### src/rtl/time_set_ctrl.sv
// Time-setting controller for a BCD clock. It captures the running time into edit
// registers, lets the user step through the hour, minute and second fields with
// debounced buttons, and on confirm writes the edited values back to the clock
// with three one-cycle load strobes.
module time_set_ctrl #(
  parameter int unsigned BLINK_HALF = 25_000_000,
  parameter int unsigned TIMEOUT    = 500_000_000
) (
  input  logic       Clk,
  input  logic       RST,
  input  logic       Btn_Mode,
  input  logic       Btn_Up,
  input  logic       Btn_Down,
  input  logic       Btn_Confirm,
  input  logic       Mode,
  input  logic [7:0] Cur_Hours,
  input  logic [7:0] Cur_Minutes,
  input  logic [7:0] Cur_Seconds,
  output logic [1:0] SET,
  output logic [7:0] SETDATA,
  output logic       EN,
  output logic [1:0] Edit_Field,
  output logic       Blink
);

  localparam logic [2:0] StIdle    = 3'd0;
  localparam logic [2:0] StEditH   = 3'd1;
  localparam logic [2:0] StEditM   = 3'd2;
  localparam logic [2:0] StEditS   = 3'd3;
  localparam logic [2:0] StCommitH = 3'd4;
  localparam logic [2:0] StCommitM = 3'd5;
  localparam logic [2:0] StCommitS = 3'd6;

  localparam int TW = $clog2(TIMEOUT + 1);
  localparam int BW = $clog2(BLINK_HALF + 1);

  logic [2:0]    state_q, state_d;
  logic [7:0]    hour_q, hour_d, min_q, min_d, sec_q, sec_d;
  logic          mode_q, mode_d;
  logic [TW-1:0] idle_cnt_q, idle_cnt_d;
  logic [BW-1:0] blink_cnt_q, blink_cnt_d;
  logic          blink_q, blink_d;
  logic          armed_q;
  logic          mode_prev_q, up_prev_q, down_prev_q, conf_prev_q;

  logic mode_edge, up_edge, down_edge, conf_edge;
  logic up_ok, dn_ok, step_ok, accepted, in_edit, next_edit, timeout_hit;
  logic [7:0] hour_lo, hour_hi;

  // One BCD increment/decrement with wrap between lo and hi.
  function automatic logic [7:0] bcd_step(input logic [7:0] v, input logic up,
                                          input logic [7:0] lo, input logic [7:0] hi);
    logic [7:0] r;
    if (up) begin
      if (v == hi)                r = lo;
      else if (v[3:0] == 4'd9)    r = {v[7:4] + 4'd1, 4'd0};
      else                        r = v + 8'd1;
    end else begin
      if (v == lo)                r = hi;
      else if (v[3:0] == 4'd0)    r = {v[7:4] - 4'd1, 4'd9};
      else                        r = v - 8'd1;
    end
    return r;
  endfunction

  // Map a 24-hour BCD hour onto the 12-hour range 01..12.
  function automatic logic [7:0] norm12(input logic [7:0] v);
    logic [4:0] bin;
    logic [4:0] b;
    logic [7:0] r;
    bin = 5'(v[7:4]) * 5'd10 + 5'(v[3:0]);
    b   = bin - 5'd12;
    if (bin == 5'd0)       r = 8'h12;
    else if (bin > 5'd12)  r = (b < 5'd10) ? {4'd0, b[3:0]} : {4'd1, 4'(b - 5'd10)};
    else                   r = v;
    return r;
  endfunction

  // armed_q masks the first cycle after reset so a button held through reset
  // release is seen as already high rather than as a fresh press.
  assign mode_edge = armed_q & Btn_Mode    & ~mode_prev_q;
  assign up_edge   = armed_q & Btn_Up      & ~up_prev_q;
  assign down_edge = armed_q & Btn_Down    & ~down_prev_q;
  assign conf_edge = armed_q & Btn_Confirm & ~conf_prev_q;

  assign up_ok    = up_edge & ~down_edge;
  assign dn_ok    = down_edge & ~up_edge;
  assign step_ok  = up_ok | dn_ok;
  assign accepted = conf_edge | mode_edge | step_ok;

  assign in_edit     = (state_q == StEditH) || (state_q == StEditM) || (state_q == StEditS);
  assign timeout_hit = in_edit && !accepted && (idle_cnt_q == TW'(TIMEOUT - 1));
  assign hour_lo     = mode_q ? 8'h00 : 8'h01;
  assign hour_hi     = mode_q ? 8'h23 : 8'h12;

  // Next-state: session FSM, field editing, idle timeout and blink timing.
  always_comb begin
    state_d     = state_q;
    hour_d      = hour_q;
    min_d       = min_q;
    sec_d       = sec_q;
    mode_d      = mode_q;
    blink_d     = blink_q;
    blink_cnt_d = blink_cnt_q;

    case (state_q)
      StIdle: begin
        if (mode_edge) begin
          mode_d  = Mode;
          hour_d  = Mode ? Cur_Hours : norm12(Cur_Hours);
          min_d   = Cur_Minutes;
          sec_d   = Cur_Seconds;
          state_d = StEditH;
        end
      end
      StEditH, StEditM, StEditS: begin
        if (conf_edge) begin
          state_d = StCommitH;
        end else if (mode_edge) begin
          state_d = (state_q == StEditH) ? StEditM :
                    (state_q == StEditM) ? StEditS : StEditH;
        end else if (step_ok) begin
          if (state_q == StEditH)      hour_d = bcd_step(hour_q, up_ok, hour_lo, hour_hi);
          else if (state_q == StEditM) min_d  = bcd_step(min_q, up_ok, 8'h00, 8'h59);
          else                         sec_d  = bcd_step(sec_q, up_ok, 8'h00, 8'h59);
        end else if (timeout_hit) begin
          state_d = StIdle;
        end
      end
      StCommitH: state_d = StCommitM;
      StCommitM: state_d = StCommitS;
      default:   state_d = StIdle;
    endcase

    idle_cnt_d = (in_edit && !accepted && !timeout_hit) ? idle_cnt_q + TW'(1) : '0;

    next_edit = (state_d == StEditH) || (state_d == StEditM) || (state_d == StEditS);
    if (next_edit && (state_d != state_q)) begin
      blink_d     = 1'b1;
      blink_cnt_d = '0;
    end else if (next_edit) begin
      if (blink_cnt_q == BW'(BLINK_HALF - 1)) begin
        blink_d     = ~blink_q;
        blink_cnt_d = '0;
      end else begin
        blink_cnt_d = blink_cnt_q + BW'(1);
      end
    end else begin
      blink_d     = 1'b0;
      blink_cnt_d = '0;
    end
  end

  // State registers with synchronous reset.
  always_ff @(posedge Clk) begin
    if (RST) begin
      state_q     <= StIdle;
      hour_q      <= 8'h00;
      min_q       <= 8'h00;
      sec_q       <= 8'h00;
      mode_q      <= 1'b0;
      idle_cnt_q  <= '0;
      blink_cnt_q <= '0;
      blink_q     <= 1'b0;
      armed_q     <= 1'b0;
      mode_prev_q <= 1'b0;
      up_prev_q   <= 1'b0;
      down_prev_q <= 1'b0;
      conf_prev_q <= 1'b0;
    end else begin
      state_q     <= state_d;
      hour_q      <= hour_d;
      min_q       <= min_d;
      sec_q       <= sec_d;
      mode_q      <= mode_d;
      idle_cnt_q  <= idle_cnt_d;
      blink_cnt_q <= blink_cnt_d;
      blink_q     <= blink_d;
      armed_q     <= 1'b1;
      mode_prev_q <= Btn_Mode;
      up_prev_q   <= Btn_Up;
      down_prev_q <= Btn_Down;
      conf_prev_q <= Btn_Confirm;
    end
  end

  // Outputs decoded from the current state.
  always_comb begin
    SET        = 2'b00;
    SETDATA    = 8'h00;
    Edit_Field = 2'b00;
    EN         = (state_q == StIdle);
    Blink      = blink_q;
    case (state_q)
      StCommitH: begin SET = 2'b01; SETDATA = hour_q; end
      StCommitM: begin SET = 2'b10; SETDATA = min_q;  end
      StCommitS: begin SET = 2'b11; SETDATA = sec_q;  end
      StEditH:   Edit_Field = 2'b01;
      StEditM:   Edit_Field = 2'b10;
      StEditS:   Edit_Field = 2'b11;
      default:   ;
    endcase
  end

endmodule

### config.mk
export PLATFORM = ihp-sg13g2
export DESIGN_NAME = time_set_ctrl
export DESIGN_NICKNAME = d
export VERILOG_FILES = /design/src/rtl/time_set_ctrl.sv
export SDC_FILE = /design/constraint.sdc
export NUM_CORES = 1
export LEC_CHECK = 0
export ABC_AREA = 1
export BUFFER_PORTS_ARGS = -buffer_cell sg13g2_buf_1
export CELL_PAD_IN_SITES_DETAIL_PLACEMENT = 0
export CELL_PAD_IN_SITES_GLOBAL_PLACEMENT = 1
export CORE_MARGIN = 20
export CORE_UTILIZATION = 50
export CTS_BUF_LIST = sg13g2_buf_4 sg13g2_buf_8 sg13g2_buf_16
export DETAILED_ROUTE_END_ITERATION = 8
export GPL_TIMING_DRIVEN = 1
export MAX_ROUTING_LAYER = Metal4
export PLACE_DENSITY_LB_ADDON = 0.1
export SYNTH_ARGS = -nofsm -noshare
export SYNTH_HDL_FRONTEND = slang
export SYNTH_SLANG_ARGS = --single-unit
### constraint.sdc
create_clock -name Clk -period 3.33 [get_ports Clk]
set_input_delay 0.1665 -clock Clk [delete_from_list [all_inputs] [get_ports Clk]]
set_output_delay 0.1665 -clock Clk [all_outputs]
set_load 0.02 [all_outputs]
==> impl_metrics.env <==
export IMPL_status="complete, but fails checks"
export IMPL_violations="max-fanout violations"
export IMPL_crit_buf_inv=6
export IMPL_fanout_violations=1
export IMPL_hpwl_um=15170
export IMPL_clock_skew_ps=5.632
export IMPL_most_common_layout_cells="inv_1 (131), nand2_1 (126), nor2_1 (108), dfrbpq_1 (88), tiehi (88)"
export IMPL_ant_nets=0
export IMPL_synth_area_sq_um=10190
export IMPL_cp_data_arrival_time_ps=2400
export IMPL_die_h_um=182.8
export IMPL_seq_area_frac_synth_pct=42.29
export IMPL_dr_total_vias=5360
export IMPL_critPathKind="flop to flop"
export IMPL_ir_worst_vdd_v=0.006526
export IMPL_gp_congestion=0.6274
export IMPL_r2r_slack_ps=1090
export IMPL_r2r_start="armed_q$_DFF_P_"
export IMPL_fin_crit_ps=2238
export IMPL_final_cell_area_sq_um=11950
export IMPL_period_share_pct=67.22
export IMPL_cts_sinks=88
export IMPL_dpl_cell_area_sq_um=11160
export IMPL_antenna_found_initial=0
export IMPL_wl_metal2_um=10260
export IMPL_clk_latency_ps=290
export IMPL_drc=0
export IMPL_holdPathStages=2
export IMPL_cp_start_kind="flop"
export IMPL_holdBufCountCts=0
export IMPL_fp_dieW_um=182.8
export IMPL_numPortBuffers=44
export IMPL_row_count=37
export IMPL_crit_cells=16
export IMPL_end_kind="flop"
export IMPL_clk_pin_slew_ps=30
export IMPL_wl_per_cell_um=19.75
export IMPL_ys_warn_count=1
export IMPL_start_util_pct=51.12
export IMPL_synth_area_leaders="dfrbpq_1 (42%), nand2_1 (9.0%), nor2_1 (7.7%), a21oi_1 (6.6%), inv_1 (6.6%)"
export IMPL_p_leak_nw=537.5
export IMPL_drt_initial_drc_count=283
export IMPL_die_area_sq_um=33410
export IMPL_maxCapViolations=0
export IMPL_cpPeakStageDelay_ps=250
export IMPL_slew_viol_final=0
export IMPL_synth_ff_type="dfrbpq_1"
export IMPL_viasPerCell=5.554
export IMPL_min_to="down_prev_q$_SDFF_PP0_"
export IMPL_wl_metal3_um=8296
export IMPL_rsz0062_at_grt="false"
export IMPL_metal4_length_um=502
export IMPL_cp_cell_sequence="inv_1 -> nor3_1 -> inv_1 -> nor2b_1 -> inv_1 -> nand2_1 -> nor3_1 -> nand3_1 -> nand3_1 -> a21oi_1 -> nand2_1 -> nor2_1 -> inv_1 -> buf_1 -> buf_1 -> nor3_1"
export IMPL_hp_start="Btn_Down"
export IMPL_cts_setup_buffers=0
export IMPL_numCtsBuffers=17
export IMPL_grt_usage_pct=11.06
export IMPL_setup_tns_ps=0
export IMPL_cp_required_ps=3490
export IMPL_cp_top_family="simple AND/OR/NAND/NOR gates"
export IMPL_avgSynthCellArea_sq_um=12.65
export IMPL_max_slew_worst_pin_slew_ps=552.6
export IMPL_fin_total_pwr_mw=2.901
export IMPL_timing_rr_end="blink_cnt_q[1]$_SDFF_PP0_"
export IMPL_grt_pass1_vias=5528
export IMPL_synth_top_area_cell="dfrbpq_1"
export IMPL_synth_seq_cells=88
export IMPL_root_buffer="buf_8"
export IMPL_r2r_cells=16
export IMPL_drive_gt1_share_pct=3.109
export IMPL_syn2layout_area_growth_pct=17.23
export IMPL_synthCells=806
export IMPL_cts_max_level=4
export IMPL_drt_total_wl_um=19060
export IMPL_final_hold_viol_count=0
export IMPL_dr_pass1_iters=4
export IMPL_crit_top_cell="inv_1"
export IMPL_yosys_area_top_type_share_pct=42.29
export IMPL_fmax_mhz=446.8
export IMPL_diodes=0
export IMPL_crit_path_start="armed_q$_DFF_P_"
export IMPL_taps=0
export IMPL_holdCritPathClass="input pin to flop"
export IMPL_final_setup_viol_count=0
export IMPL_final_common_cell="inv_1"
export IMPL_ios=45
export IMPL_cts_max_path_buffers=2
export IMPL_grt_pass1_wl_um=31990
export IMPL_core_sq_um=19940
export IMPL_maxSlewHeadroom_pct=77.96
export IMPL_grt_overflow=0
export IMPL_num_nets_final=990
export IMPL_power_density_nw_per_um2=242.8
export IMPL_cts_tree="done"
export IMPL_cp_max_fo=8
export IMPL_crit_slowest_cell="inv_1"
export IMPL_grt_max_degree=17
export IMPL_ctsResizeCount=0
export IMPL_ys_types=26
-- final cells by class --
type	instances	area, sq um
Clock buffer	17	749.3
Clock inverter	8	43.55
Fill cell	1120	7989
Inverter	123	669.5
Multi-Input combinational cell	571	5030
Sequential cell	88	4311
Tie cell	88	638.7
Timing Repair Buffer	70	508.0
-- worst max path at each step --
stage,slack (ps),end
global route,840,blink_cnt_q[1]$_SDFF_PP0_
floorplan,1660,blink_cnt_q[24]$_SDFF_PP0_
CTS,1120,blink_cnt_q[1]$_SDFF_PP0_
detailed placement,1120,blink_cnt_q[1]$_SDFF_PP0_
global placement,1260,blink_cnt_q[2]$_SDFF_PP0_
finish,1090,blink_cnt_q[1]$_SDFF_PP0_
-- synth_stat cells, drive strengths merged (7+ instances only) --
| cell type | n |
|---|---|
| nand2 | 127 |
| inv | 123 |
| nor2 | 111 |
| dfrbpq | 88 |
| a21oi | 74 |
| nor3 | 69 |
| nand3 | 57 |
| o21ai | 44 |
| buf | 23 |
| nand4 | 16 |
| nor2b | 13 |
| xnor2 | 13 |
| nand2b | 11 |
| and2 | 9 |
| nor4 | 7 |
-- per-stage QoR --
step                worst slack [ps]  utilization (%)  hold slack [ps]  instances
floorplan                       1661                -            256.6        893
global placement                1263            55.96            271.0        940
detailed placement              1117            55.96            277.1        940
CTS                             1120            59.93            24.69        965
global route                   842.8            59.93            22.39        965
finish                          1092            59.93            35.23        965
-- sequential cells by signal (all words and copies together) (netlist names) --
name and flops:
Blink 1, armed_q 1, blink_cnt_q 25, conf_prev_q 1, down_prev_q 1, hour_q 8, idle_cnt_q 29, min_q 8
mode_prev_q 1, mode_q 1, sec_q 8, state_q 3, up_prev_q 1
-- where the power goes --
| part | internal (mW) | switching, mW |
|---|---|---|
| clock network | 0.725 | 0.341 |
| registers | 1.48 | 0.0337 |
| logic | 0.109 | 0.209 |
-- kinds of logic after synthesis --
family                 Yosys count  share of synthesized area [%]
other                            1                        0.07120
AO/OA/AOI/OAI                  129                          11.93
AND/OR/NAND/NOR                423                          34.71
buffers and inverters          146                          8.295
flip-flops                      88                          42.29
XOR/XNOR                        19                          2.706
-- per-layer routing --
| layer | share of wire (%) | vias to the layer above | track usage, % |
|---|---|---|---|
| Metal1 | - | 2918 | - |
| Metal5 | 0 | - | - |
| Metal3 | 44 | 109 | 12.54 |
| Metal4 | 2.6 | 0 | 0 |
| Metal2 | 54 | 2333 | 20.19 |
Note: power is estimated with default switching activity, not from simulation.
